## src/rtl/axistream_forwarder.sv

```systemverilog
// axistream_forwarder: streams a packetmem buffer out over AXI-Stream; define FWD_INORDER_SEL_EN to add the sel output
module axistream_forwarder #(
  parameter int DATA_WIDTH = 64,
  parameter int ADDR_WIDTH = 9
) (
  input  logic                  clk,
  input  logic                  rst,
  output logic [ADDR_WIDTH-1:0] forwarder_rd_addr,
  input  logic [DATA_WIDTH-1:0] forwarder_rd_data,
  output logic                  forwarder_rd_en,
  output logic                  forwarder_done,
  input  logic                  ready_for_forwarder,
  input  logic [ADDR_WIDTH:0]   len_to_forwarder,
  output logic [DATA_WIDTH-1:0] m_axis_tdata,
  output logic                  m_axis_tvalid,
  input  logic                  m_axis_tready,
  output logic                  m_axis_tlast
`ifdef FWD_INORDER_SEL_EN
  ,
  output logic                  sel
`endif
);
  localparam int PW = ADDR_WIDTH + 1;
  typedef enum logic [1:0] {IDLE, STREAM, DONE} state_t;
  state_t state, state_n;
  logic [PW-1:0] len_q, reads, sent;
  logic [DATA_WIDTH-1:0] mem [2];
  logic head, inflight, hold, start, accept, push, pop;
  logic [1:0] count;
  // state register
  always_ff @(posedge clk)
    if (rst) state <= IDLE;
    else state <= state_n;
  // next state, read issue and stream outputs; the head word bypasses the buffer when it is empty
  always_comb begin
    start = state == IDLE && ready_for_forwarder && !hold;
    forwarder_rd_en = state == STREAM && reads != len_q && (count + {1'b0, inflight}) < 2'd2;
    forwarder_rd_addr = forwarder_rd_en ? reads[ADDR_WIDTH-1:0] : '0;
    forwarder_done = state == DONE;
    m_axis_tvalid = state == STREAM && (count != 2'd0 || inflight);
    m_axis_tdata = !m_axis_tvalid ? '0 : count != 2'd0 ? mem[head] : forwarder_rd_data;
    m_axis_tlast = m_axis_tvalid && sent == len_q - PW'(1);
    accept = m_axis_tvalid && m_axis_tready;
    pop = accept && count != 2'd0;
    push = inflight && !(accept && count == 2'd0);
    state_n = state == IDLE ? (start ? (len_to_forwarder == '0 ? DONE : STREAM) : IDLE)
            : state == STREAM ? (accept && m_axis_tlast ? DONE : STREAM)
            : IDLE;
  end
  // packet counters and the two-entry return buffer
  always_ff @(posedge clk)
    if (rst) begin
      len_q <= '0;
      reads <= '0;
      sent <= '0;
      head <= 1'b0;
      count <= 2'd0;
      inflight <= 1'b0;
      hold <= 1'b0;
    end else begin
      hold <= state == DONE;
      inflight <= forwarder_rd_en;
      if (start) begin
        len_q <= len_to_forwarder;
        reads <= '0;
        sent <= '0;
      end
      if (forwarder_rd_en) reads <= reads + PW'(1);
      if (accept) sent <= sent + PW'(1);
      if (push) mem[head ^ count[0]] <= forwarder_rd_data;
      if (pop) head <= ~head;
      count <= count + 2'(push) - 2'(pop);
    end
`ifdef FWD_INORDER_SEL_EN
  // flips once per completed packet to steer the upstream combine tree
  always_ff @(posedge clk)
    if (rst) sel <= 1'b0;
    else if (state == DONE) sel <= ~sel;
`endif
endmodule
```

## config.mk

```make
export PLATFORM = ihp-sg13g2
export DESIGN_NAME = axistream_forwarder
export DESIGN_NICKNAME = d
export VERILOG_FILES = /design/src/rtl/axistream_forwarder.sv
export SDC_FILE = /design/constraint.sdc
export NUM_CORES = 1
export LEC_CHECK = 0
export BUFFER_PORTS_ARGS = -buffer_cell sg13g2_buf_2
export CAP_MARGIN = 30
export CORE_ASPECT_RATIO = 0.5
export CORE_UTILIZATION = 30
export CTS_BUF_LIST = sg13g2_buf_16
export CTS_CLUSTER_SIZE = 4
export DETAILED_ROUTE_END_ITERATION = 8
export SLEW_MARGIN = 10
export SYNTH_ARGS = -nofsm -noshare
export SYNTH_HDL_FRONTEND = slang
export SYNTH_SLANG_ARGS = --single-unit
```

## constraint.sdc

```tcl
create_clock -name clk -period 1.73 [get_ports clk]
set_input_delay 0.346 -clock clk [delete_from_list [all_inputs] [get_ports clk]]
set_output_delay 0.346 -clock clk [all_outputs]
set_load 0.1 [all_outputs]
```

## ihp-sg13g2_excerpts/config.mk

```make
# Excerpt of ihp-sg13g2/config.mk
# The design's config.mk overrides what is set with ?=.
export DONT_USE_CELLS += \
sg13g2_lgcp_1 \
sg13g2_sighold \
sg13g2_slgcp_1 \
sg13g2_dfrbp_2
export MIN_ROUTING_LAYER    ?= Metal2
export MAX_ROUTING_LAYER    ?= Metal5
```

## ihp-sg13g2_excerpts/tech.lef

```lef
# Excerpt of ihp-sg13g2/lef/sg13g2_tech.lef
LAYER Metal1
  TYPE ROUTING ;
  DIRECTION HORIZONTAL ;
  PITCH 0.42 ;
  WIDTH 0.16 ;
END Metal1
LAYER Metal2
  TYPE ROUTING ;
  DIRECTION VERTICAL ;
  PITCH 0.48 ;
  WIDTH 0.20 ;
END Metal2
LAYER Metal3
  TYPE ROUTING ;
  DIRECTION HORIZONTAL ;
  PITCH 0.42 ;
  WIDTH 0.20 ;
END Metal3
LAYER Metal4
  TYPE ROUTING ;
  DIRECTION VERTICAL ;
  PITCH 0.48 ;
  WIDTH 0.20 ;
END Metal4
LAYER Metal5
  TYPE ROUTING ;
  DIRECTION HORIZONTAL ;
  PITCH 0.42 ;
  WIDTH 0.20 ;
END Metal5
# Excerpt of ihp-sg13g2/lef/sg13g2_stdcell.lef
SITE CoreSite
  CLASS CORE ;
  SIZE 0.48 BY 3.78 ;
END CoreSite
```

## ihp-sg13g2_excerpts/setRC.tcl

```tcl
# Excerpt of ihp-sg13g2/setRC.tcl
# Resistance in kohm and capacitance in pF, per um of wire. Final timing uses extracted values instead.
set_layer_rc -layer Metal2 -resistance 2.53519E-03 -capacitance 1.69121E-04
set_layer_rc -layer Metal3 -resistance 1.54329E-03 -capacitance 1.82832E-04
set_layer_rc -layer Metal4 -resistance 6.31424E-04 -capacitance 1.66454E-04
set_layer_rc -layer Metal5 -resistance 6.84051E-04 -capacitance 8.57431E-05
set_wire_rc -signal -resistance 2.07259E-03 -capacitance 1.73072E-04
set_wire_rc -clock -resistance 2.48603E-03 -capacitance 1.44812E-04
```

## ihp-sg13g2_excerpts/cells.lib

```liberty
/* An excerpt, not the whole library; the values are those that the flow read. It holds, for a
   selection of cell families, the type with the most instances after synthesis. It also covers part
   of the worst setup path after synthesis. Some of that path's arcs have their delay table, with
   only the index points near the path's slews and loads. Further tables are examples, with their
   first few index points only. Everything else is left out. */
/* ihp-sg13g2/lib/sg13g2_stdcell_typ_1p20V_25C.lib */
library (sg13g2_stdcell_typ_1p20V_25C) {
  delay_model : table_lookup;
  capacitive_load_unit (1,pf);
  leakage_power_unit : "1pW";
  time_unit : "1ns";
  voltage_unit : "1V";
  nom_temperature : 25;
  nom_voltage : 1.2;
  operating_conditions (sg13g2_stdcell_typ_1p20V_25C) {
    process : 1;
    temperature : 25;
    voltage : 1.2;
  }
  lu_table_template (TIMING_DELAY_7x7ds1) {
    variable_1 : input_net_transition;
    variable_2 : total_output_net_capacitance;
  }
  power_lut_template (passive_POWER_7x1ds1) {
    variable_1 : input_transition_time;
  }
  cell (sg13g2_and3_1) {
    area : 12.7008;
    pin (X) {
      direction : "output";
      function : "(A*B*C)";
      timing () {
        related_pin : "C";
        timing_sense : positive_unate;
        timing_type : combinational;
        cell_rise (TIMING_DELAY_7x7ds1) {
          index_1 ("0.0966, 0.174");
          index_2 ("0.0648, 0.108");
          values ( \
            "0.323793, 0.443281", \
            "0.346346, 0.466001" \
          );
        }
      }
    }
    pin (A) {
      direction : "input";
      capacitance : 0.00253572;
    }
    pin (B) {
      direction : "input";
      capacitance : 0.00251441;
    }
    pin (C) {
      direction : "input";
      capacitance : 0.00252248;
    }
  }
  cell (sg13g2_dfrbpq_1) {
    area : 48.9888;
    cell_leakage_power : 510.516;
    pin (Q) {
      direction : "output";
      function : "IQ";
      timing () {
        related_pin : "CLK";
        timing_sense : non_unate;
        timing_type : rising_edge;
        cell_rise (TIMING_DELAY_7x7ds1) {
          index_1 ("0.0186, 0.0966, 0.174");
          index_2 ("0.001, 0.0234");
          values ( \
            "0.156312, 0.221556", \
            "0.193883, 0.259702", \
            "0.219552, 0.28525" \
          );
        }
      }
    }
    pin (CLK) {
      direction : "input";
      capacitance : 0.00276968;
      internal_power () {
        rise_power (passive_POWER_7x1ds1) {
          index_1 ("0.0186, 0.0966");
          values ( \
            "0.0110468, 0.0106605" \
          );
        }
      }
    }
    pin (D) {
      direction : "input";
      capacitance : 0.00141962;
    }
    pin (RESET_B) {
      direction : "input";
      capacitance : 0.00508666;
    }
    ff (IQ,IQN) {
      clear : "RESET_B'";
      clocked_on : "CLK";
      next_state : "D";
    }
  }
  cell (sg13g2_inv_1) {
    area : 5.4432;
    pin (Y) {
      direction : "output";
      function : "!(A)";
      timing () {
        related_pin : "A";
        timing_sense : negative_unate;
        timing_type : combinational;
        cell_rise (TIMING_DELAY_7x7ds1) {
          index_1 ("0.0186, 0.0966");
          index_2 ("0.0648, 0.108, 0.18");
          values ( \
            "0.199515, 0.318905, 0.518173", \
            "0.243951, 0.363448, 0.563548" \
          );
        }
      }
    }
    pin (A) {
      direction : "input";
      capacitance : 0.00286745;
    }
  }
  cell (sg13g2_mux2_1) {
    area : 18.144;
    cell_leakage_power : 246.339;
    pin (X) {
      direction : "output";
      function : "(!S*A0)+(S*A1)";
    }
    pin (A0) {
      direction : "input";
      capacitance : 0.00278055;
    }
    pin (A1) {
      direction : "input";
      capacitance : 0.00288461;
    }
    pin (S) {
      direction : "input";
      capacitance : 0.00505031;
    }
  }
  cell (sg13g2_nand2_1) {
    area : 7.2576;
    cell_leakage_power : 81.2456;
    pin (Y) {
      direction : "output";
      function : "!(A*B)";
    }
    pin (A) {
      direction : "input";
      capacitance : 0.00288593;
    }
    pin (B) {
      direction : "input";
      capacitance : 0.00297812;
    }
  }
  cell (sg13g2_nor4_2) {
    area : 21.7728;
    pin (Y) {
      direction : "output";
      function : "!(A+B+C+D)";
      timing () {
        related_pin : "B";
        timing_sense : negative_unate;
        timing_type : combinational;
        cell_rise (TIMING_DELAY_7x7ds1) {
          index_1 ("0.0966, 0.174");
          index_2 ("0.001, 0.0468");
          values ( \
            "0.131772, 0.407908", \
            "0.148284, 0.429142" \
          );
        }
      }
    }
    pin (A) {
      direction : "input";
      capacitance : 0.00575888;
    }
    pin (B) {
      direction : "input";
      capacitance : 0.00571716;
    }
    pin (C) {
      direction : "input";
      capacitance : 0.00567206;
    }
    pin (D) {
      direction : "input";
      capacitance : 0.00553397;
    }
  }
  cell (sg13g2_or3_1) {
    area : 12.7008;
    pin (X) {
      direction : "output";
      function : "(A+B+C)";
      timing () {
        related_pin : "A";
        timing_sense : positive_unate;
        timing_type : combinational;
        cell_rise (TIMING_DELAY_7x7ds1) {
          index_1 ("0.0186, 0.0966");
          index_2 ("0.001, 0.0234");
          values ( \
            "0.0645564, 0.132197", \
            "0.105442, 0.173477" \
          );
        }
      }
    }
    pin (A) {
      direction : "input";
      capacitance : 0.00259423;
    }
    pin (B) {
      direction : "input";
      capacitance : 0.00252763;
    }
    pin (C) {
      direction : "input";
      capacitance : 0.00240308;
    }
  }
}
```

# Use of the excerpt's cells after synthesis
[synth_cells_by_type] lib_cell="mux2_1" n=198 total_area_um2=3592.5
[synth_cells_by_type] lib_cell="dfrbpq_1" n=166 total_area_um2=8132.1
[synth_cells_by_type] lib_cell="nand2_1" n=163 total_area_um2=1183.0
[synth_cells_by_type] lib_cell="inv_1" n=10 total_area_um2=54.4
[synth_cells_by_type] lib_cell="and3_1" n=5 total_area_um2=63.5
[synth_cells_by_type] lib_cell="or3_1" n=3 total_area_um2=38.1
[synth_cells_by_type] lib_cell="nor4_2" n=2 total_area_um2=43.5
[synth_cells_by_type] lib_cell="types not in the excerpt (28)" n=324 total_area_um2=3712.1
[synth_cells_by_type] lib_cell="all cells" n=871 total_area_um2=16819.3

# Slew, load and delay along the worst setup path after synthesis
# Ideal clock, no wire load.
[synth_launch] path_kind="register to output" launch_clk_at_ns=0.0000
[synth_path_arcs] lib_cell="dfrbpq_1" arc="CLK->Q" edges="rise->rise" input_transition_ns=0.0000 fanout=1 output_load_pF=0.0087 cell_delay_ns=0.1698 out_arrival_ns=0.1698
[synth_path_arcs] lib_cell="buf_8" arc="A->X" edges="rise->rise" input_transition_ns=0.0467 fanout=6 output_load_pF=0.0189 cell_delay_ns=0.0766 out_arrival_ns=0.2463
[synth_path_arcs] lib_cell="or3_1" arc="A->X" edges="rise->rise" input_transition_ns=0.0243 fanout=3 output_load_pF=0.0088 cell_delay_ns=0.0910 out_arrival_ns=0.3373
[synth_path_arcs] lib_cell="nand2_1" arc="B->Y" edges="rise->fall" input_transition_ns=0.0475 fanout=2 output_load_pF=0.0050 cell_delay_ns=0.0618 out_arrival_ns=0.3992
[synth_path_arcs] lib_cell="inv_1" arc="A->Y" edges="fall->rise" input_transition_ns=0.0519 fanout=2 output_load_pF=0.1029 cell_delay_ns=0.3239 out_arrival_ns=0.7231
[synth_path_arcs] lib_cell="nand2_1" arc="A->Y" edges="rise->fall" input_transition_ns=0.4202 fanout=1 output_load_pF=0.0057 cell_delay_ns=0.1309 out_arrival_ns=0.8540
[synth_path_arcs] lib_cell="nor4_2" arc="B->Y" edges="fall->rise" input_transition_ns=0.1053 fanout=2 output_load_pF=0.0051 cell_delay_ns=0.1585 out_arrival_ns=1.0124
[synth_path_arcs] lib_cell="and3_1" arc="C->X" edges="rise->rise" input_transition_ns=0.1090 fanout=2 output_load_pF=0.1030 cell_delay_ns=0.4331 out_arrival_ns=1.4455
[synth_capture] arrival_time_ns=1.4455 t_required_ns=1.3840 slack_ns=-0.0615

==> out/results.ini <==
[status]
status = complete, but fails checks
violations = max-fanout violations, negative setup slack

[floorplanning]
design.core.area_mm2 = 0.05438
n_tap_cell = 0
die-area_mm2 = 0.07487
die_h_um = 202.4
ios = 155
num_rows = 43
die_x_um = 369.9
start_util_pct = 30.93

[timing]
slew-limit-headroom_pct = 89.73
drv_slew = 0
period_share_pct = 105.4
rsz0062_at_grt = true
tightest_slew_ns = 0.2575
setup_ws_ns = -0.09298
period_minus_slack_ns = 1.823
hold_violations = 0
setup-violations-final = 1
max_freq_ghz = 0.5486
skew_ns = 0.007311
drv_fanout = 1

[setup_path]
end_kind = output pin
required_ns = 1.38
rr_endpoint = mem[0][11]$_DFFE_PP_
slowest_stage = and3_2
criticalPathCategory = reg -> out
r2r_start = inflight$_SDFF_PP0_
worstPathCellList = or3_1, mux2_1, mux2_1, nor4_2, and3_2, buf_16
slowest_delay_ns = 0.23
cp_max_fo = 7
cp.arrival_ns = 1.48
reg2reg_slack_ns = 0.17
startpoint_type = register
crit_top_cell = mux2_1
r2r_cells = 9

[drt]
firstDrtPassIters = 4
post-route-drc-count = 0
vias = 7198
antenna_left = 0
drtIter0Drc = 296
drt_wl_total_um = 34300
drt-wirelength-per-cell_um = 26.38
viasPerCell = 5.537

[finish]
layout-drive-gt1-share_pct = 27.62
diodes = 0
synthToLayoutAreaGrowth_pct = 47.94
final_core_util_pct = 45.76
final_net_count = 1374
num-fill-cells = 3044

[clocking]
cts_tree = done
cts_buffers = 49
root_buffer = buf_16
worstSkewPairLatency_ns = 0.29
cts-htree-levels = 5
cts_buffer_depth = 3
postCtsHoldBufs = 0
clock_sinks = 166
path_clk_slew_ns = 0.02

[placed_design]
io_buffers = 154
place.gp.congestion = 0.4355
dpl.hpwl_um = 26090

[run]
maxCapViolCount = 0

[pwr]
p_leak_uw = 2.114
power_density_mw_per_mm2 = 571.2
total_power_uw = 14210
peakVddDrop_mv = 11.45

[global_route]
grt_pass1_wl_um = 53750
grt_max_degree = 17
gr-total-overflow = 0
grt_use_total_pct = 5.979
grt_pass1_vias = 7728
antenna_found_initial = 0

[synthesis]
yosys_most_used_dff = dfrbpq_1
syn_inst = 871
synthesis.area_mm2 = 0.01682
synth_cell_types = 35
yosysWarnings = 1
yosys_register_bits = 166
avgSynthCellArea_um2 = 19.31
synth-seq-area-share_pct = 48.35

[min_path]
hold_depth = 3
hold_start = len_to_forwarder[6]
min_to = len_q[6]$_SDFFE_PP0P_
hold_path.class = in -> reg

==> critical path: cells and delay by family (launching register included) <==
| family | cells | cell delay, ns |
|---|---|---|
| DFF | 1 | 0.22 |
| muxes | 2 | 0.26 |
| buffers and inverters | 1 | 0.11 |
| and+or+nand+nor | 3 | 0.60 |
==> cells in the mapped netlist (7+ instances only) <==
library cell	instances	area (µm²)
mux2_1	198	3593
dfrbpq_1	166	8132
nand2_1	163	1183
a21oi_1	88	798.3
buf_1	39	283.0
nor2_1	24	174.2
nand3_1	19	172.4
xnor2_1	15	217.7
buf_16	14	635.0
and2_1	13	117.9
xor2_1	13	188.7
nor2b_1	12	108.9
o21ai_1	12	108.9
buf_2	11	99.79
inv_1	10	54.43
nor3_1	8	72.58
buf_4	7	101.6
==> placed cells by master (no fill, tap or decap), types with 16 or more instances in the layout <==
cell type,netlist,layout
buf_1,39,82
a21oi_1,88,28
buf_8,6,29
a21oi_2,3,63
inv_1,10,16
tiehi,1,166
nor2_1,24,20
nand2_1,163,159
nand3_1,19,19
dfrbpq_1,166,149
dfrbpq_2,0,17
buf_2,11,98
mux2_1,198,198
buf_16,14,119
==> where the power goes <==
part           internal [µW]  switching, µW
Combinational           1090            815
Clock                   4110           1510
Sequential              6400            295
Total                  11600           2620
==> how the worst max path moves through the flow <==
stage	from	end	slack, ns	cells after the start
floorplan	count[0]$_SDFF_PP0_	m_axis_tdata[21]	-0.03	6
global placement	count[0]$_SDFF_PP0_	m_axis_tdata[39]	0.17	7
detailed placement	count[0]$_SDFF_PP0_	m_axis_tdata[5]	0.11	7
CTS	len_q[0]$_SDFFE_PP0P_	m_axis_tlast	-0.07	6
global route	len_q[0]$_SDFFE_PP0P_	m_axis_tlast	-0.17	7
finish	len_q[0]$_SDFFE_PP0P_	m_axis_tlast	-0.09	6
==> layer usage <==
metal,up-vias,GRT usage [%],routed length [µm]
Metal4,2,0.01128,746
Metal5,-,0,5
Metal1,3804,-,-
Metal3,111,7.672,11480
Metal2,3281,17.23,22060
==> cell families after synthesis <==
kind of cell / share of synthesized area (%)
muxes: 21.36
xor gates and xnor gates: 2.416
buffers and inverters: 7.886
AOI/OAI and AO/OA: 5.975
other: 0.04315
DFF: 48.35
and+or+nand+nor: 13.97
==> repair_timing <==
| item | 4_1_cts | 5_1_grt |
|---|---|---|
| pin swaps | 14 | 19 |
| gates resized for setup | 57 | 49 |
| cloned | 0 | 0 |
| endpoints found under the setup margin | 71 | 60 |
| setup buffers | 24 | 9 |
| endpoints found under the hold margin | 0 | 0 |
==> state kept, by name, summed over array words and instances (netlist names), named ones only <==
name	flops
count	2
inflight	1
len_q	10
state	2
sent	10
head	1
hold	1
mem	128
reads	10
==> metrics by stage <==
stage / hold slack [ns] / instance area, µm² / setup slack [ns] / TNS (ns) / std cells
floorplan: 0.2967 / 18280 / -0.02964 / -0.3557 / 1036
global placement: 0.3081 / 21860 / 0.1662 / 0 / 1214
detailed placement: 0.3093 / 21860 / 0.1082 / 0 / 1214
CTS: 0.2029 / 24550 / -0.06668 / -0.1542 / 1293
global route: 0.2121 / 24880 / -0.1695 / -0.8229 / 1300
finish: 0.2425 / 24880 / -0.09298 / -0.09298 / 1300
==> area by class of cell <==
type	count	area (µm²)	area share, %
Sequential cell	166	8163	32.81
Multi-Input combinational cell	616	7749	31.14
Timing Repair Buffer	286	5445	21.88
Clock buffer	49	2223	8.932
Tie cell	166	1205	4.842
Inverter	11	65.32	0.2625
Clock inverter	6	32.66	0.1313
Note: power is estimated with default switching activity, not from simulation.
